$ cat src/rtl/apuf_pkg.sv
// Shared definitions for the arbiter-PUF response controller.
//   apuf_state_t : controller FSM states
//   DEF_*        : default geometry and timing constants
//   ones_width   : width of a counter able to hold 0..neval
//   timer_width  : width of a down-counter able to hold (max timing param - 1)
package apuf_pkg;

  typedef enum logic [2:0] {
    IDLE,
    SETTLE,
    LAUNCH,
    RELAX,
    DONE
  } apuf_state_t;

  localparam int unsigned DEF_NSTAGE = 64;
  localparam int unsigned DEF_NEVAL  = 7;
  localparam int unsigned DEF_TSET   = 4;
  localparam int unsigned DEF_TCAP   = 8;
  localparam int unsigned DEF_TREL   = 4;

  function automatic int unsigned ones_width(input int unsigned neval);
    return (neval < 1) ? 1 : $clog2(neval + 1);
  endfunction

  function automatic int unsigned timer_width(input int unsigned a,
                                              input int unsigned b,
                                              input int unsigned c);
    int unsigned m;
    m = a;
    if (b > m) m = b;
    if (c > m) m = c;
    return (m <= 2) ? 1 : $clog2(m);
  endfunction

endpackage

$ cat src/rtl/apuf_sync2.sv
// Two-flop synchroniser for the asynchronous arbiter output.
//   clk   : destination clock
//   rst_n : asynchronous active-low reset (both flops clear to 0)
//   d     : asynchronous input
//   q     : synchronised output
module apuf_sync2 (
  input  logic clk,
  input  logic rst_n,
  input  logic d,
  output logic q
);

  logic meta;

  always_ff @(posedge clk or negedge rst_n) begin
    if (!rst_n) begin
      meta <= 1'b0;
      q    <= 1'b0;
    end else begin
      meta <= d;
      q    <= meta;
    end
  end

endmodule

$ cat src/rtl/apuf_resp_ctrl.sv
// Launch/capture controller for one arbiter-PUF delay chain. Latches a
// challenge, fires NEVAL race edges (settle / launch / relax per evaluation),
// counts arbiter ones and returns the majority-voted response bit.
//   clk, rst_n             : clock, asynchronous active-low reset
//   req_valid/req_ready    : challenge handshake, chal_in [NSTAGE]
//   chal_out               : registered challenge to switch-stage selects
//   race_launch            : race edge into both chain inputs
//   arb_in                 : raw arbiter output (asynchronous)
//   resp_valid/resp_ready  : response handshake, resp_bit = majority vote
//   busy                   : high whenever not IDLE
// Option macro APUF_SOFT_RESP_EN adds output resp_ones (raw ones count).
module apuf_resp_ctrl
  import apuf_pkg::*;
#(
  parameter int unsigned NSTAGE = DEF_NSTAGE,
  parameter int unsigned NEVAL  = DEF_NEVAL,
  parameter int unsigned TSET   = DEF_TSET,
  parameter int unsigned TCAP   = DEF_TCAP,
  parameter int unsigned TREL   = DEF_TREL
) (
  input  logic              clk,
  input  logic              rst_n,
  input  logic              req_valid,
  output logic              req_ready,
  input  logic [NSTAGE-1:0] chal_in,
  output logic [NSTAGE-1:0] chal_out,
  output logic              race_launch,
  input  logic              arb_in,
  output logic              resp_valid,
  input  logic              resp_ready,
  output logic              resp_bit,
`ifdef APUF_SOFT_RESP_EN
  output logic [ones_width(NEVAL)-1:0] resp_ones,
`endif
  output logic              busy
);

  localparam int unsigned OW = ones_width(NEVAL);
  localparam int unsigned TW = timer_width(TSET, TCAP, TREL);

  if ((NEVAL % 2) == 0 || NEVAL > 255 || TSET == 0 || TCAP == 0 || TREL == 0 ||
      NSTAGE == 0) begin : g_bad_param
    $error("apuf_resp_ctrl: NEVAL must be odd 1..255 and timing parameters nonzero");
  end

  apuf_state_t   state, next_state;
  logic [TW-1:0] timer;
  logic [OW-1:0] ones_cnt;
  logic [OW-1:0] eval_cnt;
  logic          arb_sync;
  logic          last_eval;
  logic          timer_zero;

  apuf_sync2 u_sync (
    .clk   (clk),
    .rst_n (rst_n),
    .d     (arb_in),
    .q     (arb_sync)
  );

  assign timer_zero = (timer == '0);
  assign last_eval  = (eval_cnt == OW'(NEVAL - 1));

  always_ff @(posedge clk or negedge rst_n) begin
    if (!rst_n) state <= IDLE;
    else        state <= next_state;
  end

  always_comb begin
    next_state = state;
    req_ready  = 1'b0;
    resp_valid = 1'b0;
    busy       = 1'b1;
    case (state)
      IDLE: begin
        req_ready = 1'b1;
        busy      = 1'b0;
        if (req_valid) next_state = SETTLE;
      end
      SETTLE: if (timer_zero) next_state = LAUNCH;
      LAUNCH: if (timer_zero) next_state = RELAX;
      RELAX:  if (timer_zero) next_state = last_eval ? DONE : SETTLE;
      DONE: begin
        resp_valid = 1'b1;
        if (resp_ready) next_state = IDLE;
      end
      default: next_state = IDLE;
    endcase
  end

  // race_launch comes straight from a flop (glitch-free into the chain);
  // registering next_state==LAUNCH keeps it aligned with the LAUNCH state.
  always_ff @(posedge clk or negedge rst_n) begin
    if (!rst_n) begin
      race_launch <= 1'b0;
      chal_out    <= '0;
      timer       <= '0;
      ones_cnt    <= '0;
      eval_cnt    <= '0;
      resp_bit    <= 1'b0;
`ifdef APUF_SOFT_RESP_EN
      resp_ones   <= '0;
`endif
    end else begin
      race_launch <= (next_state == LAUNCH);
      case (state)
        IDLE: begin
          if (req_valid) begin
            chal_out <= chal_in;
            ones_cnt <= '0;
            eval_cnt <= '0;
            timer    <= TW'(TSET - 1);
          end
        end
        SETTLE: begin
          if (timer_zero) timer <= TW'(TCAP - 1);
          else            timer <= timer - TW'(1);
        end
        LAUNCH: begin
          if (timer_zero) begin
            timer    <= TW'(TREL - 1);
            ones_cnt <= ones_cnt + OW'(arb_sync);
          end else begin
            timer <= timer - TW'(1);
          end
        end
        RELAX: begin
          if (timer_zero) begin
            eval_cnt <= eval_cnt + OW'(1);
            timer    <= TW'(TSET - 1);
            if (last_eval) begin
              resp_bit  <= (ones_cnt > OW'(NEVAL / 2));
`ifdef APUF_SOFT_RESP_EN
              resp_ones <= ones_cnt;
`endif
            end
          end else begin
            timer <= timer - TW'(1);
          end
        end
        default: ;
      endcase
    end
  end

endmodule

$ cat config.mk
export PLATFORM = asap7
export DESIGN_NAME = apuf_resp_ctrl
export DESIGN_NICKNAME = d
export VERILOG_FILES = /design/src/rtl/apuf_pkg.sv /design/src/rtl/apuf_sync2.sv /design/src/rtl/apuf_resp_ctrl.sv
export SDC_FILE = /design/constraint.sdc
export NUM_CORES = 1
export LEC_CHECK = 0
export ABC_AREA = 0
export BUFFER_PORTS_ARGS = -buffer_cell BUFx4_ASAP7_75t_R
export CAP_MARGIN = 20
export CORE_UTILIZATION = 36
export CORNER = BC
export DETAILED_ROUTE_END_ITERATION = 12
export GPL_ROUTABILITY_DRIVEN = 0
export GPL_TIMING_DRIVEN = 0
export PLACE_DENSITY = 0.63
export SYNTH_ARGS = -nofsm -noshare
export SYNTH_HDL_FRONTEND = slang
export SYNTH_SLANG_ARGS = --single-unit
$ cat constraint.sdc
# times in ps, capacitances in fF
create_clock -name clk -period 220 [get_ports clk]
set_input_delay 11 -clock clk [delete_from_list [all_inputs] [get_ports clk]]
set_output_delay 11 -clock clk [all_outputs]
set_load 5 [all_outputs]
==> run summary, run 1 <==
RSZ-0062 raised after global routing: false
total length of routed wires: 1210 microns
worst rel slew slack: 39.9%
Critical Path Sink Type: primary output
peak supply drop: 6.83 mV
ratio of cells with drive above 1 in the final layout: 58.3%
Cell Area, Synth: 58.4 sq um
drt wl/cell: 1.59 microns
H-tree depth: 3
Fin. Hold Viols: 0
max-cap violations: 0
Critical Path RT: 209 ps
# clock sinks: 80
Setup Viol. Count Final: 0
layout net count: 736
total number of vias: 4247
placed cell count: 671
Syn Area/Cell: 0.161 sq um
fin crit period: 186 ps
worst-margin pin slew: 192 ps
worst-skew pair later-pin latency: 47 ps
number of global-route vias before repair: 4157
CTS tree: done
LEAKAGE: 0.0483 uW
Core Footprint: 158 sq um
num ports: 138
critical path fanouts, max: 10
Final Cycle Share: 84.6%
hpwl dp: 885 microns
pwr dens: 37100 mW/mm^2
pin count of the biggest net entering global routing: 81
crit path launch type: flop
CP arrival: 175 ps
FF+latch count, synth: 80
Synth Warn #: 1
worst min-delay path class: in -> reg
Rows: 46
final worst clock skew: 2.56 ps
TritonRoute pass-1 iters: 4
CTS Buf Count: 9
number of library cell types mapped by synthesis: 30
port bufs: 137
die height: 14.7 microns
ANT nets after route: 0
global-route wire length before repair: 1930 microns
CTS root buffer: BUFx4
First DRT Iteration DRCs: 83
GRT overflow: 0
Post-Syn Instances: 363
CTS max path bufs: 2
Die ar.: 217 sq um
post-synthesis sequential area ratio: 52.0%
Total GRT Usage: 6.98%
f_max: 5370 MHz
Initial Util: 37.0%
clk slew on worst S/H paths: 19 ps
hold path cells: 4
setup TNS: 0 ps
status: complete, no violations
width of the die: 14.7 microns
post-CTS sizing: 0
detailed-route DRC error count: 0
Reg2Reg Depth: 6
ys async rst share: 100%
Layout area overhead: 47.4%
kind of critical path: reg -> out
antenna cells: 0
Vias per Instance: 5.57
Cell Count, Final, Fillers Out: 763
Max Slew Vio Count: 0
Main synth FF type: DFFASRHQNx1
sequential cells by signal (all words and copies together), names as in the netlist:
signal,cells
ones_cnt,3
race_launch,1
resp_bit,1
timer,3
eval_cnt,3
u_sync.meta,1
u_sync.q,1
chal_out,64
state,3
where the power goes:
group	switching, uW	internal [uW]	leakage [uW]
Clock	184	217	0.00161
Combinational	892	927	0.0377
Sequential	93.3	874	0.00907
Total	1170	2020	0.0483
final cells by class:
cell class                      count  area (sq um)
Buffer                             18          2.90
Clock buffer                       14          1.87
Clock inverter                      1        0.0729
Fill cell                         766          71.6
Inverter                           80          3.50
Multi-Input combinational cell    184          21.6
Sequential cell                    80          30.3
Tap cell                           92          2.68
Tie cell                           80          3.50
Timing Repair Buffer              214          19.6
kinds of logic after synthesis:
| logic type | share of synthesized area [%] |
|---|---|
| AOI/OAI and AO/OA | 15.6 |
| xor gates and xnor gates | 0.550 |
| DFF | 52.0 |
| buffers and inverters | 11.0 |
| other | 0.0749 |
| and+or+nand+nor | 20.8 |
synth_stat cells, types with 2 or more instances:
cell type	n	area [sq um]
AND2x2	7	0.612
AND2x4	60	8.75
AND3x1	8	0.700
AND3x4	2	0.408
AO21x1	9	0.787
AO21x2	60	6.12
AO32x1	5	0.583
AOI21x1	2	0.233
BUFx12f	7	1.84
BUFx2	7	0.510
BUFx6f	3	0.437
DFFASRHQNx1	80	30.3
INVx1	80	3.50
NAND2x1	2	0.175
NOR2x1	4	0.350
OA211x2	2	0.233
OA21x2	5	0.510
OAI21x1	3	0.350
OR2x2	4	0.350
OR3x1	2	0.175
XNOR2x2	2	0.321
path summary, 6_finish.rpt:
kind / from / endpoint / slack, ps
max: state[2] / resp_valid / 34
max in group asynchronous: rst_n / chal_out[1] / 161
min reg2reg: u_sync.meta / u_sync.q / 30
max reg2reg: state[0] / chal_out[21] / 43
min: chal_in[18] / chal_out[18] / 4
min in group asynchronous: rst_n / chal_out[52] / 4
layer usage:
metal / global-route usage (%) / wire length [microns]
M7: 0 / 0
M6: 0 / 0
M5: 3.01 / 63
M4: 2.96 / 140
M3: 13.3 / 562
M2: 15.1 / 444
worst max-delay path: stages (launching register included):
cell and delay (ps):
DFFASRHQNx1 56, BUFx2 31, NOR2x1 15, BUFx4 24
cells in the final DEF, fill, tap and decap left out:
cell type,synthesis,final
AO21x1,9,9
INVx1,80,80
BUFx12f,7,7
BUFx4,0,146
NAND2x2,1,1
AND3x1,8,8
AND4x2,1,1
INVx3,0,1
AO221x1,1,1
BUFx2,7,85
OAI21x1,3,3
TIEHIx1,1,80
OA21x2,5,5
DFFASRHQNx1,80,80
OR2x2,4,4
NAND3x1,1,1
AOI22x1,1,1
BUFx4f,1,1
BUFx6f,3,3
XNOR2x2,2,2
OA211x2,2,2
AND2x2,7,7
OR3x1,2,2
AND2x4,60,60
BUFx12,0,3
OR4x1,1,1
AND3x4,2,2
AO21x2,60,60
AO32x1,5,5
NOR2x1,4,4
AND5x1,1,1
AOI21x1,2,2
BUFx8,0,1
NAND2x1,2,2
stage by stage:
step	hold WS (ps)	cell area, sq um	util (%)	setup WS [ps]	total power [uW]
floorplan	-5.90	61.8	-	57.7	2230
global placement	17.4	78.5	49.8	49.0	2760
detailed placement	17.4	78.5	49.8	48.3	2780
CTS	0.0820	85.7	54.4	32.6	3210
global route	0.221	86.0	54.6	25.6	3290
finish	3.83	86.0	54.6	33.8	3190
repair_timing:
item,4_1_cts,5_1_grt
setup buffers,0,0
hold buffers,73,4
hold endpoints to repair,124,5
Power figures use the tool's default switching activity.
==> run 2, diff against run 1 <==
--- a/config.mk
+++ b/config.mk
@@ -13,7 +13,7 @@
 export DETAILED_ROUTE_END_ITERATION = 12
 export GPL_ROUTABILITY_DRIVEN = 0
 export GPL_TIMING_DRIVEN = 0
-export PLACE_DENSITY = 0.63
+export PLACE_DENSITY = 0.65
 export SYNTH_ARGS = -nofsm -noshare
 export SYNTH_HDL_FRONTEND = slang
 export SYNTH_SLANG_ARGS = --single-unit
==> constraint.sdc (replaced) <==
# times in ps, capacitances in fF
create_clock -name clk -period 170 [get_ports clk]
set_input_delay 8.5 -clock clk [delete_from_list [all_inputs] [get_ports clk]]
set_output_delay 8.5 -clock clk [all_outputs]
set_load 5 [all_outputs]
==> run 2 against run 1 <==
The run now ends with setup timing unresolved. Setup slack worse by 39 ps. Non-clock buffer count up 85. Power up 33%. Global-route usage up 0.68 points. First-iteration DRC count up 19%. Sequential power up 29%. Worst hold slack better by 3.3 ps. Combinational power up 39%. Final cell count up 11%. Clock power up 13%. Flip-flop and latch count unchanged. Largest cell class unchanged. Highest routed layer unchanged.
==> run summary, run 2 (synthesis results as in run 1) <==
M4 Use GR: 2.71% (-0.26 points)
max reg flops: 64 (unchanged)
Rows: 46 (unchanged)
Vias per Instance: 5.45 (-2.2%)
worst setup margin: -4.98 ps (-38.8 ps)
routing usage on M2: 16.1% (+1.0 points)
worst slack, placed: -1.99 ps (-50.3 ps)
total length of routed wires: 1340 microns (+11%)
hold slack: 7.12 ps (+3.30 ps)
R2R Path Start: state[1]
global-route wire length before repair: 2110 microns (+9.6%)
most common cell after layout, fill and taps aside: BUFx2
port bufs: 137 (unchanged)
critical path fanouts, max: 10 (unchanged)
peak supply drop: 8.77 mV (+28%)
Fin. Hold Viols: 0 (unchanged)
Critical Path Start: state[1]
hpwl dp: 875 microns (-1.1%)
Critical Path Sink Type: flop
Total GRT Usage: 7.66% (+0.68 points)
RSZ-0062 raised after global routing: true
routing usage on M3: 15.5% (+2.2 points)
Initial Util: 37.0% (unchanged)
ANT nets after route: 0 (unchanged)
Setup Viol. Count Final: 63 (+63)
CP endpoint: chal_out[61]
detailed-route DRC error count: 0 (unchanged)
ratio of cells with drive above 1 in the final layout: 63.3% (+5.0 points)
worst rel slew slack: 52.4% (+12 points)
setup TNS: -202 ps (-202 ps)
TritonRoute pass-1 iters: 4 (unchanged)
layout net count: 821 (+12%)
CTS tree: done
status: finished with violations
CP arrival: 209 ps (+34 ps)
CTS root buffer: BUFx4
failing checks: setup timing
Critical Path RT: 204 ps (-5 ps)
fin crit period: 175 ps
drt wl/cell: 1.58 microns (-0.26%)
worst-skew pair later-pin latency: 48 ps (about the same)
die height: 14.7 microns (unchanged)
Reg2Reg Depth: 6 (unchanged)
Layout area overhead: 60.3%
total number of vias: 4623 (+8.9%)
num ports: 138 (unchanged)
Core Footprint: 158 sq um (unchanged)
LEAKAGE: 0.0548 uW (+13%)
First DRT Iteration DRCs: 99 (+19%)
# clock sinks: 80 (unchanged)
pwr dens: 45200 mW/mm^2 (+22%)
antenna cells: 0 (unchanged)
crit path launch type: flop
width of the die: 14.7 microns (unchanged)
Die ar.: 217 sq um (unchanged)
worst min-delay path class: in -> async
CTS max path bufs: 2 (unchanged)
f_max: 5720 MHz
pin count of the biggest net entering global routing: 79 (-2.5%)
gr busiest metal: M2
H-tree depth: 3 (unchanged)
Max Slew Vio Count: 0 (unchanged)
FF-to-FF End: chal_out[61]
most frequent cells in the layout: 149 x BUFx2, 144 x BUFx4, 80 x INVx1, 80 x DFFASRHQNx1, 80 x TIEHIx1
clk slew on worst S/H paths: 19 ps (about the same)
worst-margin pin slew: 152 ps (-40.0 ps)
kind of critical path: reg -> reg
Largest Register: chal_out
Final Cycle Share: 103%
Final Power: 4230 uW (+33%)
GRT overflow: 0 (unchanged)
max-cap violations: 0 (unchanged)
CTS Buf Count: 9 (unchanged)
number of global-route vias before repair: 4632 (+11%)
reg2reg setup slack: -5 ps (-48 ps)
final worst clock skew: 2.88 ps (+0.315 ps)
[run 2: cell count changes in the layout (fill, tap and decap cells not counted), sizes merged]
cell | before | now
BUF | 246 | 327
INV | 81 | 86
[run 2: repair_timing]
item / 4_1_cts / 5_1_grt
pin swaps: 25 / 27
resized for setup: 15 / 14
gates cloned: 4 / 3
hold endpoints to repair: 148 / 14
setup buffers: 11 / 3
setup endpoints to repair: 65 / 73
hold buffers: 128 / 14
[run 2: power by group]
group	internal [uW]	switching, uW	total, uW
logic	1320	1210	2530
clock network	189	265	454
registers	1130	116	1250
total	2640	1590	4230
[run 2: metrics by stage]
| stage | instances | utilization (%) | instance area (sq um) |
|---|---|---|---|
| after global routing | 849 | 59.4 | 93.6 |
| after global placement | 671 | 49.8 | 78.5 |
| after CTS | 830 | 58.1 | 91.5 |
| after detailed placement | 671 | 49.8 | 78.5 |
| final | 849 | 59.4 | 93.6 |
| after floorplan | 442 | - | 61.8 |
[run 2: routing by layer]
metal  wire length [microns]  vias to the layer above
M7                         0                        -
M6                         0                        0
M5                        70                        0
M4                       132                       77
M3                       653                      278
M2                       487                     2454
M1                         -                     1814
[run 2: critical path, stage by stage, from the launching register on]
cell and delay (ps):
DFFASRHQNx1 44, BUFx6f 17, AND4x2 35, BUFx6f 20
BUFx12f 16, AND2x4 15, AO21x2 11
[run 2: how the worst min path moves through the flow]
| stage | from | end | slack, ps | cells after the start |
|---|---|---|---|---|
| after CTS | chal_in[62] | chal_out[62] | 0.02 | 4 |
| after detailed placement | arb_in | u_sync.meta | 15 | 1 |
| after global routing | chal_in[59] | chal_out[59] | 8 | 5 |
| after global placement | arb_in | u_sync.meta | 15 | 1 |
| after floorplan | rst_n | chal_out[0] | -8 | 0 |
| final | rst_n | chal_out[53] | 7 | 3 |
[run 2: layout make-up]
type / instances / area (sq um)
plain buffers: 18 / 2.97
clock buffers: 10 / 1.15
clock inverters: 6 / 0.510
fillers: 733 / 64.0
inverters: 80 / 3.50
multi-input cells: 184 / 21.8
flip-flops and latches: 80 / 30.3
well taps: 92 / 2.68
tie cells: 80 / 3.50
repair buffers: 299 / 27.1
==> run 3, diff against run 2 <==
--- a/config.mk
+++ b/config.mk
@@ -8,12 +8,12 @@
 export ABC_AREA = 0
 export BUFFER_PORTS_ARGS = -buffer_cell BUFx4_ASAP7_75t_R
 export CAP_MARGIN = 20
-export CORE_UTILIZATION = 36
+export CORE_UTILIZATION = 48
 export CORNER = BC
 export DETAILED_ROUTE_END_ITERATION = 12
 export GPL_ROUTABILITY_DRIVEN = 0
 export GPL_TIMING_DRIVEN = 0
-export PLACE_DENSITY = 0.65
+export PLACE_DENSITY = 0.82
 export SYNTH_ARGS = -nofsm -noshare
 export SYNTH_HDL_FRONTEND = slang
 export SYNTH_SLANG_ARGS = --single-unit
==> run 3 against run 2 <==
The run ends with hold timing, setup timing unresolved. Flip-flop and latch count is the same. Clock skew hardly changed. Wire length fell by 6.8%. Sequential share of layout area is 2.4 points higher. Clock power rose by 11%. Register-to-register slack got worse by 2 ps. Non-clock buffer count down 71. Critical path depth is the same. First-iteration DRC count fell by 6.1%. Final area fell by 6.8%. Setup slack got worse by 2.2 ps. Critical path type unchanged.
==> run summary, run 3 (synthesis results as in run 1) <==
status: finished with violations
failing checks: hold timing, setup timing
detailed-route DRC error count: 0 (unchanged)
CTS Buf Count: 9 (unchanged)
pwr dens: 47900 mW/mm^2 (+6.1%)
Die ar.: 170 sq um (-22%)
worst slack, placed: -1.17 ps (+0.818 ps)
CTS max path bufs: 2 (unchanged)
LEAKAGE: 0.0502 uW (-8.4%)
RSZ-0062 raised after global routing: true
drt wl/cell: 1.64 microns (+3.3%)
max reg flops: 64 (unchanged)
global-route wire length before repair: 2020 microns (-4.3%)
hpwl dp: 872 microns (-0.33%)
setup TNS: -314 ps (-112 ps)
ANT nets after route: 0 (unchanged)
worst min-delay path class: in -> async
final core occ: 73.6% (+14 points)
f_max: 5640 MHz (-1.2%)
fillcell total: 518 (-29%)
M4 routed WL: 126 microns (-4.5%)
Critical Path Sink Type: flop
H-tree depth: 3 (unchanged)
Final Cycle Share: 104% (+1.3 points)
R2R Path Start: state[1]
reg2reg setup slack: -7 ps (-2 ps)
FF-to-FF End: chal_out[40]
TritonRoute pass-1 iters: 3 (-1)
Vias per Instance: 5.69 (+4.6%)
Max Slew Vio Count: 0 (unchanged)
max-cap violations: 0 (unchanged)
CP arrival: 210 ps (about the same)
pin count of the biggest net entering global routing: 81 (+2.5%)
clk slew on worst S/H paths: 17 ps (-2 ps)
num ports: 138 (unchanged)
highest metal used: M5
worst-margin pin slew: 170 ps (+17.7 ps)
# clock sinks: 80 (unchanged)
final worst clock skew: 2.85 ps (-0.0305 ps)
Largest Register: chal_out
total length of routed wires: 1250 microns (-6.8%)
die height: 13.0 microns (-12%)
worst-skew pair later-pin latency: 46 ps (about the same)
Critical Path Start: state[1]
GRT overflow: 0 (unchanged)
Initial Util: 49.3% (+12 points)
worst setup margin: -7.19 ps (-2.21 ps)
fin crit period: 177 ps (+2.21 ps)
Rows: 40 (-13%)
Setup Viol. Count Final: 69 (+9.5%)
Reg2Reg Depth: 6 (unchanged)
M3 routed WL: 633 microns (-3.1%)
Core Footprint: 118 sq um (-25%)
number of global-route vias before repair: 4357 (-5.9%)
kind of critical path: reg -> reg
crit path launch type: flop
Critical Path RT: 203 ps (-2 ps)
hold slack: -4.45 ps (-11.6 ps)
Fin. Hold Viols: 7 (+7)
Total GRT Usage: 9.26% (+1.6 points)
CTS root buffer: BUFx4
CTS tree: done
routed length on M2: 424 microns (-13%)
layout net count: 750 (-8.6%)
antenna cells: 0 (unchanged)
Layout area overhead: 49.4%
total number of vias: 4361 (-5.7%)
width of the die: 13.0 microns (-12%)
ratio of cells with drive above 1 in the final layout: 59.5% (-3.8 points)
First DRT Iteration DRCs: 93 (-6.1%)
peak supply drop: 26.6 mV (+200%)
placed instance area: 78.1 sq um (-0.45%)
fin area: 87.2 sq um (-6.8%)
most frequent cells in the layout: 145 x BUFx4, 87 x BUFx2, 80 x INVx1, 80 x DFFASRHQNx1, 80 x TIEHIx1
worst rel slew slack: 46.9% (-5.5 points)
port bufs: 137 (unchanged)
most common cell after layout, fill and taps aside: BUFx4
critical path fanouts, max: 10 (unchanged)
run 3: critical path, stage by stage (launching register included):
cell and delay [ps]:
DFFASRHQNx1 44, BUFx6f 17, AND4x2 36, BUFx12f 20, BUFx12f 16, AND2x4 14
AO21x2 11
run 3: worst max-delay path by stage:
stage / end / cells past startpoint
3_5_place_dp: eval_cnt[2] / 5
3_3_place_gp: eval_cnt[2] / 5
2_1_floorplan: eval_cnt[2] / 5
6_report: chal_out[40] / 6
5_1_grt: eval_cnt[2] / 7
4_1_cts: chal_out[44] / 6
run 3: cell type report:
type	instances	area, sq um	share of cell area, %
tie cells	80	3.50	4.01
inverters	80	3.50	4.01
clock buffers	15	1.88	2.16
flip-flops and latches	80	30.3	34.8
multi-input cells	184	21.7	24.9
clock inverters	1	0.0729	0.0836
repair buffers	228	21.0	24.1
plain buffers	18	2.93	3.36
well taps	80	2.33	2.68
run 3: timing repair:
| action | CTS | global route |
|---|---|---|
| resized for setup | 3 | 8 |
| hold buffers | 75 | 5 |
| setup endpoints to repair | 64 | 64 |
| pin swaps | 9 | 7 |
| endpoints found under the hold margin | 148 | 5 |
| cloned | 1 | 1 |
| setup buffers | 8 | 1 |
run 3: per-stage QoR:
stage          std cells  power [uW]
2_1_floorplan        442        2890
3_3_place_gp         659        3570
3_5_place_dp         659        3590
4_1_cts              759        4170
5_1_grt              766        4300
6_report             766        4180
run 3: where the power goes:
part | internal, uW | leakage (uW) | total (uW) | switching (uW)
combinational | 1240 | 0.0395 | 2420 | 1180
sequential | 1130 | 0.00907 | 1250 | 119
clock | 276 | 0.00158 | 505 | 230
total | 2650 | 0.0502 | 4180 | 1530
run 3: routing by layer:
layer  GRT usage, %  vias to the layer above
M2             19.2                     2314
M3             19.6                      289
M7                0                        -
M4             3.11                       86
M6                0                        0
M5             3.48                        0
M1                -                     1672
